### config.mk
export PLATFORM = ihp-sg13g2
export DESIGN_NAME = reg_write_arbiter_flat
export DESIGN_NICKNAME = d
export VERILOG_FILES = /design/src/rtl/reg_arb_pkg.sv /design/src/rtl/reg_write_arbiter_if.sv /design/src/rtl/reg_arst_en.sv /design/src/rtl/reg_write_arbiter.sv /design/src/flat_wrapper.sv
export SDC_FILE = /design/constraint.sdc
export NUM_CORES = 1
export LEC_CHECK = 0
export ABC_AREA = 1
export BUFFER_PORTS_ARGS = -buffer_cell sg13g2_buf_2
export CORE_MARGIN = 24
export CORE_UTILIZATION = 58
export CTS_CLUSTER_SIZE = 5
export DETAILED_ROUTE_END_ITERATION = 8
export PLACE_DENSITY = 0.91
export SLEW_MARGIN = 20
export SYNTH_ARGS = -nofsm -noshare
export SYNTH_HDL_FRONTEND = slang
export SYNTH_HIERARCHICAL = 1
export SYNTH_SLANG_ARGS = --single-unit
### constraint.sdc
create_clock -name clk -period 2 [get_ports clk]
set_input_delay 0.1 -clock clk [delete_from_list [all_inputs] [get_ports clk]]
set_output_delay 0.1 -clock clk [all_outputs]
set_load 0.005 [all_outputs]
### src/rtl/reg_arb_pkg.sv
// Shared definitions for the round-robin register-write arbiter.
//   clog2  : index width for a requester count, never less than 1
//   onehot : one-hot vector with bit idx set (zero if idx is out of range)
package reg_arb_pkg;

    localparam int unsigned DefNReq  = 4;
    localparam int unsigned DefWidth = 8;
    localparam int unsigned MaxReq   = 32;

    function automatic int unsigned clog2(input int unsigned n);
        int unsigned w;
        w = 1;
        while ((32'd1 << w) < n) begin
            w = w + 1;
        end
        return w;
    endfunction

    function automatic logic [MaxReq-1:0] onehot(input int unsigned idx, input int unsigned n);
        logic [MaxReq-1:0] r;
        r = '0;
        if (idx < n) begin
            r = MaxReq'(1) << idx;
        end
        return r;
    endfunction

endpackage

### src/rtl/reg_write_arbiter_if.sv
// Bus between the requesting FSMs (master) and the arbiter (slave).
//   hold  : freeze arbitration
//   req   : one request bit per writer
//   wdata : packed write lanes, lane i = wdata[i*WIDTH +: WIDTH]
//   gnt   : one-hot, one-cycle acknowledge
//   q     : shared register contents
//   owner : index of the last writer
//   valid : set once any write has happened since reset
interface reg_write_arbiter_if
    import reg_arb_pkg::*;
#(
    parameter int unsigned N_REQ = DefNReq,
    parameter int unsigned WIDTH = DefWidth
);
    localparam int unsigned OwnerW = clog2(N_REQ);

    logic                     hold;
    logic [N_REQ-1:0]         req;
    logic [N_REQ*WIDTH-1:0]   wdata;
    logic [N_REQ-1:0]         gnt;
    logic [WIDTH-1:0]         q;
    logic [OwnerW-1:0]        owner;
    logic                     valid;

    modport master (
        output hold, req, wdata,
        input  gnt, q, owner, valid
    );

    modport slave (
        input  hold, req, wdata,
        output gnt, q, owner, valid
    );

endinterface

### src/rtl/reg_arst_en.sv
// WIDTH-bit register with load enable and asynchronous active-low clear.
//   clk   : rising-edge clock
//   rst_n : asynchronous active-low reset, clears q to 0
//   ena   : load d on the next rising edge
//   d     : next value
//   q     : register contents
module reg_arst_en #(
    parameter int unsigned WIDTH = 8
) (
    input  logic             clk,
    input  logic             rst_n,
    input  logic             ena,
    input  logic [WIDTH-1:0] d,
    output logic [WIDTH-1:0] q
);

    logic [WIDTH-1:0] r_q;

    always_ff @(posedge clk or negedge rst_n) begin
        if (!rst_n) begin
            r_q <= '0;
        end else if (ena) begin
            r_q <= d;
        end
    end

    assign q = r_q;

endmodule

### src/rtl/reg_write_arbiter.sv
// Round-robin arbiter sharing one WIDTH-bit register between N_REQ writers.
//   clk   : rising-edge clock
//   rst_n : asynchronous active-low reset
//   bus   : slave side of reg_write_arbiter_if (hold/req/wdata in, gnt/q/owner/valid out)
// The winner's lane loads into the shared register on the same edge that raises gnt.
module reg_write_arbiter
    import reg_arb_pkg::*;
#(
    parameter int unsigned N_REQ = DefNReq,
    parameter int unsigned WIDTH = DefWidth
) (
    input logic                clk,
    input logic                rst_n,
    reg_write_arbiter_if.slave bus
);

    localparam int unsigned OwnerW = clog2(N_REQ);

    logic [N_REQ-1:0]  r_gnt;
    logic [OwnerW-1:0] r_owner;
    logic [OwnerW-1:0] r_prio;
    logic              r_valid;

    logic [N_REQ-1:0]  w_elig;
    logic              w_found;
    logic [OwnerW-1:0] w_win;
    logic [WIDTH-1:0]  w_lane;
    logic              w_grant;
    logic [MaxReq-1:0] w_oh;
    logic [N_REQ-1:0]  w_gnt_next;
    logic [OwnerW-1:0] w_prio_next;

    // A requester acked this cycle still has req high; masking it avoids a double grant.
    assign w_elig = bus.req & ~r_gnt;

    // Scan from prio upward with an explicit wrap so non-power-of-two counts work.
    always_comb begin
        w_found = 1'b0;
        w_win   = '0;
        w_lane  = '0;
        for (int unsigned i = 0; i < N_REQ; i++) begin
            int unsigned idx;
            idx = 32'(r_prio) + i;
            if (idx >= N_REQ) begin
                idx = idx - N_REQ;
            end
            if (!w_found && w_elig[idx]) begin
                w_found = 1'b1;
                w_win   = OwnerW'(idx);
                w_lane  = bus.wdata[idx*WIDTH +: WIDTH];
            end
        end
    end

    always_comb begin
        w_grant     = w_found && !bus.hold;
        w_oh        = onehot(32'(w_win), N_REQ);
        w_gnt_next  = w_grant ? w_oh[N_REQ-1:0] : '0;
        w_prio_next = (32'(w_win) == N_REQ - 1) ? '0 : w_win + 1'b1;
    end

    always_ff @(posedge clk or negedge rst_n) begin
        if (!rst_n) begin
            r_gnt   <= '0;
            r_owner <= '0;
            r_prio  <= '0;
            r_valid <= 1'b0;
        end else begin
            r_gnt <= w_gnt_next;
            if (w_grant) begin
                r_owner <= w_win;
                r_prio  <= w_prio_next;
                r_valid <= 1'b1;
            end
        end
    end

    reg_arst_en #(
        .WIDTH (WIDTH)
    ) u_shared_reg (
        .clk   (clk),
        .rst_n (rst_n),
        .ena   (|w_gnt_next),
        .d     (w_lane),
        .q     (bus.q)
    );

    assign bus.gnt   = r_gnt;
    assign bus.owner = r_owner;
    assign bus.valid = r_valid;

endmodule
### src/flat_wrapper.sv
// flat-port wrapper written by rule: the top's interface ports become plain ports
module reg_write_arbiter_flat import reg_arb_pkg::*;
#(
    parameter int unsigned N_REQ = DefNReq,
    parameter int unsigned WIDTH = DefWidth
)
  (clk, rst_n, bus_hold, bus_req, bus_wdata, bus_gnt, bus_q, bus_owner, bus_valid);
  reg_write_arbiter_if #(.N_REQ(N_REQ), .WIDTH(WIDTH)) bus_i ();
  input logic clk;
  input logic rst_n;
  input wire logic [$bits(bus_i.hold)-1:0] bus_hold;
  input wire logic [$bits(bus_i.req)-1:0] bus_req;
  input wire logic [$bits(bus_i.wdata)-1:0] bus_wdata;
  output wire logic [$bits(bus_i.gnt)-1:0] bus_gnt;
  output wire logic [$bits(bus_i.q)-1:0] bus_q;
  output wire logic [$bits(bus_i.owner)-1:0] bus_owner;
  output wire logic [$bits(bus_i.valid)-1:0] bus_valid;
  assign bus_i.hold = bus_hold;
  assign bus_i.req = bus_req;
  assign bus_i.wdata = bus_wdata;
  assign bus_gnt = bus_i.gnt;
  assign bus_q = bus_i.q;
  assign bus_owner = bus_i.owner;
  assign bus_valid = bus_i.valid;
  reg_write_arbiter #(.N_REQ(N_REQ), .WIDTH(WIDTH)) u_core (.clk(clk), .rst_n(rst_n), .bus(bus_i));
endmodule
### ihp-sg13g2_excerpts/config.mk
# Excerpt of ihp-sg13g2/config.mk
# The design's config.mk overrides what is set with ?=.
export DONT_USE_CELLS += \
sg13g2_lgcp_1 \
sg13g2_sighold \
sg13g2_slgcp_1 \
sg13g2_dfrbp_2
export IO_PLACER_V ?= Metal2
export IO_PLACER_H ?= Metal3
export CORE_MARGIN ?= 17.5
export PLACE_DENSITY ?= 0.65
export MIN_ROUTING_LAYER    ?= Metal2
export MAX_ROUTING_LAYER    ?= Metal5
### ihp-sg13g2_excerpts/tech.lef
# Excerpt of ihp-sg13g2/lef/sg13g2_tech.lef
LAYER Metal2
  TYPE ROUTING ;
  DIRECTION VERTICAL ;
  PITCH 0.48 ;
  WIDTH 0.20 ;
END Metal2
LAYER Metal3
  TYPE ROUTING ;
  DIRECTION HORIZONTAL ;
  PITCH 0.42 ;
  WIDTH 0.20 ;
END Metal3
LAYER Metal4
  TYPE ROUTING ;
  DIRECTION VERTICAL ;
  PITCH 0.48 ;
  WIDTH 0.20 ;
END Metal4
LAYER Metal5
  TYPE ROUTING ;
  DIRECTION HORIZONTAL ;
  PITCH 0.42 ;
  WIDTH 0.20 ;
END Metal5
# Excerpt of ihp-sg13g2/lef/sg13g2_stdcell.lef
SITE CoreSite
  CLASS CORE ;
  SIZE 0.48 BY 3.78 ;
END CoreSite
### ihp-sg13g2_excerpts/setRC.tcl
# Excerpt of ihp-sg13g2/setRC.tcl
# kohm/um and pF/um, for estimates until the routed wires are extracted.
set_layer_rc -layer Metal2 -resistance 2.53519E-03 -capacitance 1.69121E-04
set_layer_rc -layer Metal3 -resistance 1.54329E-03 -capacitance 1.82832E-04
set_layer_rc -layer Metal4 -resistance 6.31424E-04 -capacitance 1.66454E-04
set_layer_rc -layer Metal5 -resistance 6.84051E-04 -capacitance 8.57431E-05
set_wire_rc -signal -resistance 2.07259E-03 -capacitance 1.73072E-04
set_wire_rc -clock -resistance 2.48603E-03 -capacitance 1.44812E-04
### ihp-sg13g2_excerpts/cells.lib
/* An excerpt, not the whole library; the values are those that the flow read. It holds, for a
   selection of cell families, the type with the most total area after synthesis of the first run.
   It also covers part of the worst setup path after synthesis of the first run. Delay tables are
   given for some arcs of that path. Further tables are examples, with their first few index points
   only. Other cells, attributes and tables are omitted. */
/* ihp-sg13g2/lib/sg13g2_stdcell_typ_1p20V_25C.lib */
library (sg13g2_stdcell_typ_1p20V_25C) {
  delay_model : table_lookup;
  capacitive_load_unit (1,pf);
  leakage_power_unit : "1pW";
  time_unit : "1ns";
  voltage_unit : "1V";
  nom_temperature : 25;
  nom_voltage : 1.2;
  operating_conditions (sg13g2_stdcell_typ_1p20V_25C) {
    process : 1;
    temperature : 25;
    voltage : 1.2;
  }
  lu_table_template (TIMING_DELAY_7x7ds1) {
    variable_1 : input_net_transition;
    variable_2 : total_output_net_capacitance;
  }
  power_lut_template (passive_POWER_7x1ds1) {
    variable_1 : input_transition_time;
  }
  cell (sg13g2_a21oi_2) {
    area : 14.5152;
    pin (Y) {
      direction : "output";
      function : "!((A1*A2)+B1)";
      timing () {
        related_pin : "A1";
        timing_sense : negative_unate;
        timing_type : combinational;
        cell_fall (TIMING_DELAY_7x7ds1) {
          index_1 ("0.0186, 0.0966, 0.174, 0.3294, 0.6408, 1.263, 2.5074");
          index_2 ("0.001, 0.0468, 0.078, 0.1296, 0.216, 0.36, 0.6");
          values ( \
            "0.0360945, 0.133629, 0.197825, 0.303535, 0.480483, 0.774502, 1.26474", \
            "0.0637239, 0.17566, 0.240317, 0.346135, 0.522742, 0.817585, 1.30751", \
            "0.0806653, 0.212489, 0.280869, 0.38807, 0.564745, 0.85905, 1.34941", \
            "0.103948, 0.270867, 0.350547, 0.467041, 0.647822, 0.942339, 1.43191", \
            "0.136403, 0.357858, 0.45845, 0.598073, 0.801582, 1.10925, 1.60085", \
            "0.179835, 0.48178, 0.614215, 0.795996, 1.04603, 1.40259, 1.93011", \
            "0.237309, 0.647697, 0.831107, 1.07427, 1.40553, 1.85557, 2.48591" \
          );
        }
      }
    }
    pin (A1) {
      direction : "input";
      capacitance : 0.00581304;
    }
    pin (A2) {
      direction : "input";
      capacitance : 0.00608028;
    }
    pin (B1) {
      direction : "input";
      capacitance : 0.00564011;
    }
  }
  cell (sg13g2_a22oi_1) {
    area : 10.8486;
    cell_leakage_power : 138.865;
    pin (Y) {
      direction : "output";
      function : "!((A1*A2)+(B1*B2))";
    }
    pin (A1) {
      direction : "input";
      capacitance : 0.00310361;
    }
    pin (A2) {
      direction : "input";
      capacitance : 0.00309569;
    }
    pin (B1) {
      direction : "input";
      capacitance : 0.00303787;
    }
    pin (B2) {
      direction : "input";
      capacitance : 0.00301539;
    }
  }
  cell (sg13g2_dfrbpq_1) {
    area : 48.9888;
    cell_leakage_power : 510.516;
    pin (Q) {
      direction : "output";
      function : "IQ";
      timing () {
        related_pin : "CLK";
        timing_sense : non_unate;
        timing_type : rising_edge;
        cell_rise (TIMING_DELAY_7x7ds1) {
          index_1 ("0.0186, 0.0966, 0.174, 0.3294, 0.6408, 1.263, 2.5074");
          index_2 ("0.001, 0.0234, 0.039, 0.0648, 0.108, 0.18, 0.3");
          values ( \
            "0.156312, 0.221556, 0.264872, 0.336742, 0.456284, 0.655461, 0.98727", \
            "0.193883, 0.259702, 0.303134, 0.374646, 0.494267, 0.693571, 1.02603", \
            "0.219552, 0.28525, 0.328671, 0.400172, 0.519756, 0.718981, 1.05283", \
            "0.258003, 0.323679, 0.367198, 0.438686, 0.558207, 0.75734, 1.0894", \
            "0.313349, 0.378983, 0.422406, 0.494019, 0.613563, 0.812697, 1.14462", \
            "0.389671, 0.455303, 0.498808, 0.570266, 0.689911, 0.889149, 1.22102", \
            "0.492522, 0.55849, 0.601935, 0.673454, 0.793027, 0.992345, 1.32417" \
          );
        }
      }
    }
    pin (CLK) {
      direction : "input";
      capacitance : 0.00276968;
      internal_power () {
        rise_power (passive_POWER_7x1ds1) {
          index_1 ("0.0186, 0.0966");
          values ( \
            "0.0110468, 0.0106605" \
          );
        }
      }
    }
    pin (D) {
      direction : "input";
      capacitance : 0.00141962;
    }
    pin (RESET_B) {
      direction : "input";
      capacitance : 0.00508666;
    }
    ff (IQ,IQN) {
      clear : "RESET_B'";
      clocked_on : "CLK";
      next_state : "D";
    }
  }
  cell (sg13g2_inv_1) {
    area : 5.4432;
    cell_leakage_power : 63.0032;
    pin (Y) {
      direction : "output";
      function : "!(A)";
    }
    pin (A) {
      direction : "input";
      capacitance : 0.00286745;
    }
  }
  cell (sg13g2_mux2_1) {
    area : 18.144;
    cell_leakage_power : 246.339;
    pin (X) {
      direction : "output";
      function : "(!S*A0)+(S*A1)";
    }
    pin (A0) {
      direction : "input";
      capacitance : 0.00278055;
    }
    pin (A1) {
      direction : "input";
      capacitance : 0.00288461;
    }
    pin (S) {
      direction : "input";
      capacitance : 0.00505031;
    }
  }
  cell (sg13g2_nand2_1) {
    area : 7.2576;
    cell_leakage_power : 81.2456;
    pin (Y) {
      direction : "output";
      function : "!(A*B)";
    }
    pin (A) {
      direction : "input";
      capacitance : 0.00288593;
    }
    pin (B) {
      direction : "input";
      capacitance : 0.00297812;
    }
  }
  cell (sg13g2_nand3_1) {
    area : 9.072;
    pin (Y) {
      direction : "output";
      function : "!(A*B*C)";
      timing () {
        related_pin : "A";
        timing_sense : negative_unate;
        timing_type : combinational;
        cell_fall (TIMING_DELAY_7x7ds1) {
          index_1 ("0.0186, 0.0966, 0.174, 0.3294, 0.6408, 1.263, 2.5074");
          index_2 ("0.001, 0.0234, 0.039, 0.0648, 0.108, 0.18, 0.3");
          values ( \
            "0.0439296, 0.180243, 0.273306, 0.426913, 0.684112, 1.11264, 1.82685", \
            "0.0694206, 0.217081, 0.310674, 0.464647, 0.722055, 1.15111, 1.86538", \
            "0.0856332, 0.252329, 0.347774, 0.502035, 0.759518, 1.18809, 1.90242", \
            "0.108146, 0.311207, 0.416124, 0.575859, 0.834069, 1.2623, 1.97746", \
            "0.140848, 0.401689, 0.527262, 0.708536, 0.98259, 1.41476, 2.12781", \
            "0.187646, 0.531913, 0.692326, 0.915855, 1.23504, 1.70455, 2.43509", \
            "0.254861, 0.712685, 0.926169, 1.21319, 1.61689, 2.17871, 2.99382" \
          );
        }
      }
    }
    pin (A) {
      direction : "input";
      capacitance : 0.00287977;
    }
    pin (B) {
      direction : "input";
      capacitance : 0.00300949;
    }
    pin (C) {
      direction : "input";
      capacitance : 0.00297917;
    }
  }
}
# The excerpt's cells in the synthesized netlist of the first run
[synth_cells_by_type]
columns = ["cell", "n", "area_um2"]
rows = [
  ["dfrbpq_1", 17, 832.8],
  ["nand2_1", 72, 522.5],
  ["mux2_1", 16, 290.3],
  ["a22oi_1", 16, 173.6],
  ["nand3_1", 16, 145.2],
  ["a21oi_2", 9, 130.6],
  ["inv_1", 13, 70.8],
  ["other types (18)", 61, 678.6],
  ["all cells", 220, 2844.4],
]

# Worst setup path after synthesis of the first run, arc by arc
# Ideal clock, no wire load.
[synth_path_start]
path_kind = "register to register"
launch_clock_arrival_ns = 0.0000
[synth_arcs]
columns = ["cell", "pins", "edges", "in_slew_ns", "fanout", "output_load_pF", "arc_delay_ns"]
rows = [
  ["dfrbpq_1", "CLK->Q", "rise->rise", 0.0000, 7, 0.0243, 0.2151],
  ["xnor2_1", "A->Y", "rise->rise", 0.1069, 5, 0.0182, 0.1902],
  ["nand3_1", "B->Y", "rise->fall", 0.1817, 1, 0.0055, 0.1295],
  ["nand2_2", "B->Y", "fall->rise", 0.0884, 5, 0.0178, 0.0766],
  ["nand3_1", "A->Y", "rise->fall", 0.0609, 3, 0.0092, 0.1096],
  ["o21ai_1", "A2->Y", "fall->rise", 0.1038, 1, 0.0039, 0.1109],
  ["buf_4", "A->X", "rise->rise", 0.0864, 8, 0.0461, 0.1444],
  ["a21oi_2", "A1->Y", "rise->fall", 0.0637, 1, 0.0055, 0.0624],
  ["nand2_2", "B->Y", "fall->rise", 0.0436, 1, 0.0031, 0.0357],
  ["nand2_1", "B->Y", "rise->fall", 0.0247, 1, 0.0055, 0.0558],
  ["nand2_2", "B->Y", "fall->rise", 0.0465, 1, 0.0014, 0.0339],
]
[synth_path_end]
t_arrival_ns = 1.1640
required_time_ns = 1.8837
slack_ns = 0.7197

==> impl_metrics.ini, run 1 <==
[clocking]
cts_buffer_depth = 2
path_clk_slew_ns = 0.04
insertion_delay_ns = 0.18
cts_tree = built
cts_sinks = 17
cts-buffers-inserted = 5
h-tree-depth = 2
cts-root-buf = buf_4
cts_resized = 0

[sta]
final.setup.tns_ns = 0
timing.final.ws_setup_ns = 0.266
tightest_slew_ns = 0.342
hold_violations = 0
drv_fanout = 0
fin_skew_ns = 0.00166
timing.hold.ws_ns = 0.103
setup_viol = 0
max_freq_mhz = 577
fin_crit_sh_pct = 86.7
layout_min_cycle_time_ns = 1.73
slew_violations = 0
rsz0062_at_grt = false
slew_headroom_pct = 86.4

[job]
maxCapViolCount = 0

[pwr]
design_power_total_mw = 2.31
leakage_nw = 90.0
peakVddDrop_v = 0.00887
powerDensity_nw_per_um2 = 682

[routing]
wl_per_cell_microns = 22.4
wirelength_mm = 6.40
num_vias = 1608
routed_via_density = 5.62
drcViolationCount = 0
drtAntennaViolNets = 0
drt_iter0_drc = 175
dr.pass1.iters = 4

[cells_and_area]
final_net_count = 324
final_cells = 286
multi_input_area_sq_um = 1740
regArea_sq_um = 833
diodes = 0
area_growth_pct = 18.9
fillers = 219
drive_gt1_share_pct = 33.6

[synth]
synth_area_leaders = dfrbpq_1 (29%), nand2_1 (18%), mux2_1 (10%)
yosys.area.top_type = dfrbpq_1
netlist_area_sq_um = 2840
ys_types = 25
yosysSeqAreaShare_pct = 29.3
synth_top_area_share_pct = 29.3
synth_area_per_cell_sq_um = 12.9
synth-main-ff-cell = dfrbpq_1
synth.most_common_cell = nand2_1
yosys_warnings = 5
syn_nets = 259
synthCells = 220
yosys-top-cells-count = nand2_1 (72), nand2_2 (22), dfrbpq_1 (17)
ys_ff_latch = 17

[floorplanning]
taps = 0
core_area_sq_um = 4470
die_area_sq_um = 13900
ios = 54
fp-row-count = 17
die_h_microns = 118
dieWidth_microns = 118
start_util_pct = 63.6

[setup_path]
r2r-end = u_core/u_shared_reg/q[0]$_DFFE_PN0P_
critPathKind = reg -> reg
required_ns = 2.07
crit_path_end_kind = flop
worstReg2RegStart = u_core/r_prio[0]$_DFFE_PN0P_
reg2regPathDepth = 13
reg2reg_slack_ns = 0.27
worstPathMaxFanout = 8
worstPathArrival_ns = 1.80
cp-start-kind = flop

[placed_design]
place_hpwl_mm = 5.38
port-buffer-count = 53
post-place-cells = 277
place_ws_ns = 0.221
gp_congestion = 0.536

[hold_path]
worst_hold_path_type = in -> async

[global_route]
grt_pass1_wl_mm = 10.0
grt_overflow = 0
grt_max_degree = 9
grt.total_usage_pct = 6.43
grt_pass1_vias = 1554
antenna_found_initial = 0

[outcome]
outcome = finished, final reports clean
[placed cells by master (no fill, tap or decap)]
master	Yosys	routed
nor2b_2	1	1
inv_16	1	1
nor2_1	5	5
a21oi_2	9	9
nand2_1	72	72
nor2b_1	1	1
dfrbpq_1	17	17
a21oi_1	8	8
o21ai_1	4	4
xnor2_1	1	1
nand2_2	22	22
inv_1	13	16
inv_2	2	2
nand4_1	1	1
nand3_1	16	16
a22oi_1	16	16
buf_1	4	15
buf_4	2	6
mux2_1	16	16
buf_2	3	53
nor2_2	2	2
nand2b_1	1	1
a21o_1	1	1
[metal layers]
metal | wire length, microns | global-route usage, %
Metal2 | 3340 | 17.1
Metal3 | 2730 | 9.41
Metal4 | 333 | 0.168
Metal5 | 0 | 0
[critical path, stage by stage, from the launching register on]
cell and delay [ns]:
dfrbpq_1 0.24, buf_1 0.17, inv_2 0.10, nand3_1 0.13
nand2_1 0.09, inv_1 0.04, nand2_1 0.06, nand3_1 0.14
o21ai_1 0.11, buf_1 0.24, a21oi_2 0.12, nand2_2 0.05
nand2_1 0.07, nand2_2 0.04
[registers in the layout, summed over array words and instances, names as in the netlist]
name and flops:
u_core/bus.gnt 4, u_core/bus.valid 1, u_core/bus.owner 2, u_core/u_shared_reg/q 8, u_core/r_prio 2
[timing repair]
| item | CTS | global route |
|---|---|---|
| endpoints found under the setup margin | 0 | 4 |
| hold endpoints to repair | 0 | 0 |
| setup buffers | 0 | 1 |
| hold buffers | 0 | 0 |
[cell families after synthesis]
family                    Yosys count  share of synthesized area, %
xor gates and xnor gates            1                         0.510
AOI/OAI and AO/OA                  38                          15.0
and+or+nand+nor                   121                          35.4
muxes                              16                          10.2
buffers and inverters              27                          9.63
DFF                                17                          29.3
[how the worst max path moves through the flow]
stage | from | end | slack, ns | depth (start not counted)
2_1_floorplan | u_core/r_prio[1]$_DFFE_PN0P_ | u_core/u_shared_reg/q[0]$_DFFE_PN0P_ | 0.72 | 10
3_3_place_gp | u_core/r_prio[0]$_DFFE_PN0P_ | u_core/u_shared_reg/q[1]$_DFFE_PN0P_ | 0.25 | 13
3_5_place_dp | u_core/r_prio[0]$_DFFE_PN0P_ | u_core/u_shared_reg/q[1]$_DFFE_PN0P_ | 0.22 | 13
4_1_cts | u_core/r_prio[0]$_DFFE_PN0P_ | u_core/u_shared_reg/q[4]$_DFFE_PN0P_ | 0.20 | 13
5_1_grt | u_core/r_prio[0]$_DFFE_PN0P_ | u_core/u_shared_reg/q[4]$_DFFE_PN0P_ | 0.08 | 13
6_report | u_core/r_prio[0]$_DFFE_PN0P_ | u_core/u_shared_reg/q[0]$_DFFE_PN0P_ | 0.27 | 13
[power breakdown]
group | internal, mW | switching [mW]
logic | 0.573 | 0.835
clock network | 0.0961 | 0.0793
registers | 0.661 | 0.0630
[final cells by class]
type	count	share of cell area [%]
Timing Repair Buffer	69	17.9
Multi-Input combinational cell	176	51.4
Sequential cell	17	24.6
Clock inverter	3	0.483
Clock buffer	5	2.14
Inverter	16	3.54
[through the flow]
step                      util (%)  area (sq um)
after CTS                     75.3          3370
final                         75.7          3380
after global placement        73.3          3280
after global routing          75.7          3380
after floorplan                  -          2840
after detailed placement      73.3          3280
Note: power is estimated with default switching activity, not from simulation.
==> run 2: changes to the inputs <==
RECOVER_POWER = 100   (was not set)
==> impl_metrics.ini, run 2 (synthesis gave the netlist of run 1 again) <==
[sta]
final.setup.tns_ns = 0
timing.hold.ws_ns = 0.140
hold_violations = 0
rsz0062_at_grt = false
layout_min_cycle_time_ns = 1.73
slew_headroom_pct = 86.5
tightest_slew_ns = 0.339
fin_crit_sh_pct = 86.6
max_freq_mhz = 577
fin_skew_ns = 0.00164
setup_viol = 0
slew_violations = 0
drv_fanout = 0

[pwr]
pwr-share-seq_pct = 32.1
p_switching_mw = 0.956
p_int_mw = 1.29
switching_share_pct = 42.5
peakVddDrop_v = 0.00885
p_clk_share_pct = 7.8
powerDensity_nw_per_um2 = 677
combPwrFrac_pct = 60.1
leakage_nw = 89.2

[setup_path]
cp_slowest_cell = dfrbpq_1
cpLargestDelayFamily = simple AND/OR/NAND/NOR gates
required_ns = 2.07
cp-start-kind = flop
worstPathMaxFanout = 8
critPathMaxStageDelay_ns = 0.26
worstPathCellList = buf_1, inv_2, nand3_1, nand2_1, nor2_1, nand4_1, buf_1, a22oi_1, a21oi_1, nand2_2, nand2_1, nand2_2
critPathKind = reg -> reg
crit_buf_inv = 3
crit_path_end_kind = flop
worstPathArrival_ns = 1.80

[routing]
wirelength_mm = 6.40
wl_per_cell_microns = 22.4
drtAntennaViolNets = 0
drt_iter0_drc = 141
dr.pass1.iters = 4
num_vias = 1603
drcViolationCount = 0
routed_via_density = 5.60

[clocking]
cts_buffer_depth = 2
cts_resized = 0
h-tree-depth = 2
path_clk_slew_ns = 0.04
insertion_delay_ns = 0.18
post-cts-setup-buffers = 0
cts-root-buf = buf_4
cts_sinks = 17
cts_tree = built
ctsHoldBuffers = 0
cts-buffers-inserted = 5

[cells_and_area]
layout_commonest_cell = nand2_1
drive_gt1_share_pct = 25.5
layout_common_cells = nand2_1 (73), buf_2 (37), buf_1 (31)
final_cells = 286
largest_reg_flops = 8
area_growth_pct = 16.7
diodes = 0
final_net_count = 324

[floorplanning]
fp-row-count = 17
die_h_microns = 118
ios = 54
taps = 0
core_area_sq_um = 4470
dieWidth_microns = 118
die_area_sq_um = 13900
start_util_pct = 63.6

[global_route]
grt_pass1_wl_mm = 10.0
antenna_found_initial = 0
grt.total_usage_pct = 6.43
grt_pass1_vias = 1554
grt_max_degree = 9
grt_overflow = 0

[placed_design]
place_hpwl_mm = 5.38
gp_congestion = 0.536
post-place-cells = 277
port-buffer-count = 53

[hold_path]
worst_hold_path_type = in -> async

[outcome]
outcome = finished, final reports clean

[job]
maxCapViolCount = 0
run 2: cell count changes in the layout (fill, tap and decap cells not counted):
| cell | before | now |
|---|---|---|
| a21oi_1 | 8 | 13 |
| a21oi_2 | 9 | 4 |
| buf_1 | 15 | 31 |
| buf_2 | 53 | 37 |
| nand2_1 | 72 | 73 |
| nand2_2 | 22 | 21 |
| nor2_1 | 5 | 6 |
| nor2_2 | 2 | 1 |
run 2: worst paths after layout:
check,start,to,slack (ns),depth (start not counted)
max in group asynchronous,rst_n,u_core/bus.gnt[3]$_DFF_PN0_,1.59,2
min reg2reg,u_core/bus.valid$_DFFE_PN0P_,u_core/bus.valid$_DFFE_PN0P_,0.28,1
min in group clk,bus_hold,u_core/bus.gnt[3]$_DFF_PN0_,0.23,4
min,rst_n,u_core/u_shared_reg/q[0]$_DFFE_PN0P_,0.14,1
max reg2reg,u_core/r_prio[0]$_DFFE_PN0P_,u_core/u_shared_reg/q[0]$_DFFE_PN0P_,0.27,12
max,u_core/r_prio[0]$_DFFE_PN0P_,u_core/u_shared_reg/q[0]$_DFFE_PN0P_,0.27,12
run 2: area by class of cell:
type | count | area [sq um]
Inverter | 16 | 120
Fill cell | 240 | 1150
Multi-Input combinational cell | 176 | 1700
Timing Repair Buffer | 69 | 575
Clock inverter | 3 | 16.3
Sequential cell | 17 | 833
Clock buffer | 5 | 72.6
run 2: per-stage QoR:
step / area, sq um / power [mW] / worst slack (ns) / utilization (%)
floorplan: 2840 / 1.83 / 0.720 / -
global placement: 3280 / 2.10 / 0.251 / 73.3
detailed placement: 3280 / 2.13 / 0.221 / 73.3
CTS: 3370 / 2.31 / 0.201 / 75.3
global route: 3320 / 2.45 / 0.0722 / 74.2
finish: 3320 / 2.25 / 0.268 / 74.2
run 2: layer usage:
layer	wire length, microns	up-vias	GRT usage [%]	part of all wire, %
Metal5	0	-	0	0
Metal2	3390	677	17.1	53
Metal4	277	0	0.168	4.3
Metal1	-	869	-	-
Metal3	2730	57	9.41	43
run 2: power by group through the flow:
| stage | clock (mW) | combinational, mW | sequential [mW] |
|---|---|---|---|
| 6_report | 0.175 | 1.35 | 0.722 |
| 5_1_grt | 0.195 | 1.52 | 0.732 |
| 4_1_cts | 0.180 | 1.40 | 0.724 |
| 3_5_place_dp | 0 | 1.40 | 0.728 |
| 3_3_place_gp | 0 | 1.37 | 0.728 |
| 2_1_floorplan | 0 | 1.11 | 0.719 |
==> run 3: changes to the inputs <==
CORE_UTILIZATION = 57   (was 58)
PLACE_DENSITY = 0.89   (was 0.91)
==> impl_metrics.ini, run 3 (synthesis gave the netlist of run 1 again) <==
[cells_and_area]
largest_reg_flops = 8
final_net_count = 322
final_cells = 284
diodes = 0
layout_commonest_cell = nand2_1
drive_gt1_share_pct = 26.8
area_growth_pct = 16.8
layout_common_cells = nand2_1 (72), buf_2 (37), buf_1 (30)

[routing]
drt-metal2-wl_mm = 3.48
wl_per_cell_microns = 22.8
drtAntennaViolNets = 0
drcViolationCount = 0
wl_metal3_mm = 2.66
num_vias = 1646
dr.pass1.iters = 4
wirelength_mm = 6.47
wl_metal4_microns = 317
routed_via_density = 5.80
drt_iter0_drc = 124

[setup_path]
worstReg2RegStart = u_core/r_prio[0]$_DFFE_PN0P_
cp-start-kind = flop
reg2regPathDepth = 8
worstPathArrival_ns = 1.85
reg2reg_slack_ns = 0.22
r2r-end = u_core/u_shared_reg/q[2]$_DFFE_PN0P_
worstPathMaxFanout = 8
crit_end = u_core/u_shared_reg/q[2]$_DFFE_PN0P_
critPathKind = reg -> reg
startpoint = u_core/r_prio[0]$_DFFE_PN0P_
required_ns = 2.07
crit_path_end_kind = flop

[sta]
slew_violations = 0
final.setup.tns_ns = 0
drv_fanout = 0
fin_crit_sh_pct = 89.2
setup_viol = 0
max_freq_mhz = 561
timing.hold.ws_ns = 0.103
hold_violations = 0
layout_min_cycle_time_ns = 1.78
tightest_slew_ns = 0.667
rsz0062_at_grt = false
fin_skew_ns = 0.00250
slew_headroom_pct = 73.4

[global_route]
grt_max_degree = 9
grt.total_usage_pct = 6.45
grt_pass1_wl_mm = 10.2
antenna_found_initial = 0
grt_pass1_vias = 1640
grt_overflow = 0

[pwr]
p_switching_mw = 0.977
peakVddDrop_v = 0.00744
p_int_mw = 1.30
p_clk_share_pct = 7.7
pwr-share-seq_pct = 31.8
switching_share_pct = 43.0
combPwrFrac_pct = 60.5
powerDensity_nw_per_um2 = 685
leakage_nw = 111

[floorplanning]
taps = 0
die_h_microns = 119
start_util_pct = 59.3
core_area_sq_um = 4800
ios = 54
fp-row-count = 18
dieWidth_microns = 119
die_area_sq_um = 14100

[placed_design]
post-place-cells = 276
gp_congestion = 0.540
place_hpwl_mm = 5.45
port-buffer-count = 53

[clocking]
cts-buffers-inserted = 5
cts_sinks = 17
ctsHoldBuffers = 0
insertion_delay_ns = 0.18
cts_tree = built
path_clk_slew_ns = 0.04
cts_resized = 0
cts-root-buf = buf_4
h-tree-depth = 2
post-cts-setup-buffers = 0
cts_buffer_depth = 2

[hold_path]
worst_hold_path_type = in -> async

[outcome]
outcome = finished, final reports clean

[job]
maxCapViolCount = 0
[run 3: cell count changes in the layout (fill, tap and decap cells not counted)]
cell and change:
a21oi_1 -4, a21oi_2 +4, buf_1 -1, buf_4 -1, inv_1 +1, inv_2 -1, nand2_1 -1, nand2_2 +1
nor2_1 -1, nor2_2 +1, nor2b_1 +1, nor2b_2 -1
[run 3: worst max-delay path, cell delays in order, from the launching register on]
cell	delay, ns
dfrbpq_1	0.24
inv_1	0.17
nand3_1	0.15
nand2_1	0.11
nor2_1	0.07
a21oi_1	0.51
buf_1	0.26
nand2_1	0.10
nand2_2	0.05
[run 3: final cells by class]
cell class | instances | area (sq um)
Clock buffer | 5 | 72.6
Fill cell | 261 | 1480
Sequential cell | 17 | 833
Clock inverter | 3 | 16.3
Multi-Input combinational cell | 176 | 1730
Inverter | 16 | 118
Timing Repair Buffer | 67 | 553
[run 3: worst min path at each step]
| stage | start | endpoint | cells after the start |
|---|---|---|---|
| final | rst_n | u_core/bus.owner[1]$_DFFE_PN0P_ | 1 |
| after floorplan | rst_n | u_core/bus.gnt[0]$_DFF_PN0_ | 0 |
| after CTS | rst_n | u_core/bus.owner[1]$_DFFE_PN0P_ | 1 |
| after global placement | rst_n | u_core/bus.owner[1]$_DFFE_PN0P_ | 1 |
| after global routing | rst_n | u_core/bus.owner[1]$_DFFE_PN0P_ | 1 |
| after detailed placement | rst_n | u_core/bus.owner[1]$_DFFE_PN0P_ | 1 |
[run 3: power by group through the flow]
stage               registers, mW  clock network, mW  logic [mW]
floorplan                   0.719                  0        1.11
global placement            0.728                  0        1.36
detailed placement          0.731                  0        1.39
CTS                         0.726              0.181        1.40
global route                0.735              0.196        1.53
finish                      0.723              0.176        1.38
[run 3: routing by layer]
layer   GRT usage (%)  share of wire [%]  vias up
Metal1              -                  -      870
Metal4              0                4.9        2
Metal2           17.6                 54      700
Metal5              0              0.046        -
Metal3           9.19                 41       74
[run 3: metrics by stage]
stage | power, mW | utilization [%] | worst slack (ns) | instance area [sq um]
after floorplan | 1.83 | - | 0.720 | 2840
after global placement | 2.09 | 68.2 | 0.401 | 3270
after detailed placement | 2.12 | 68.2 | 0.331 | 3270
after CTS | 2.30 | 70.0 | 0.314 | 3360
after global routing | 2.46 | 69.2 | 0.0611 | 3320
final | 2.27 | 69.2 | 0.216 | 3320
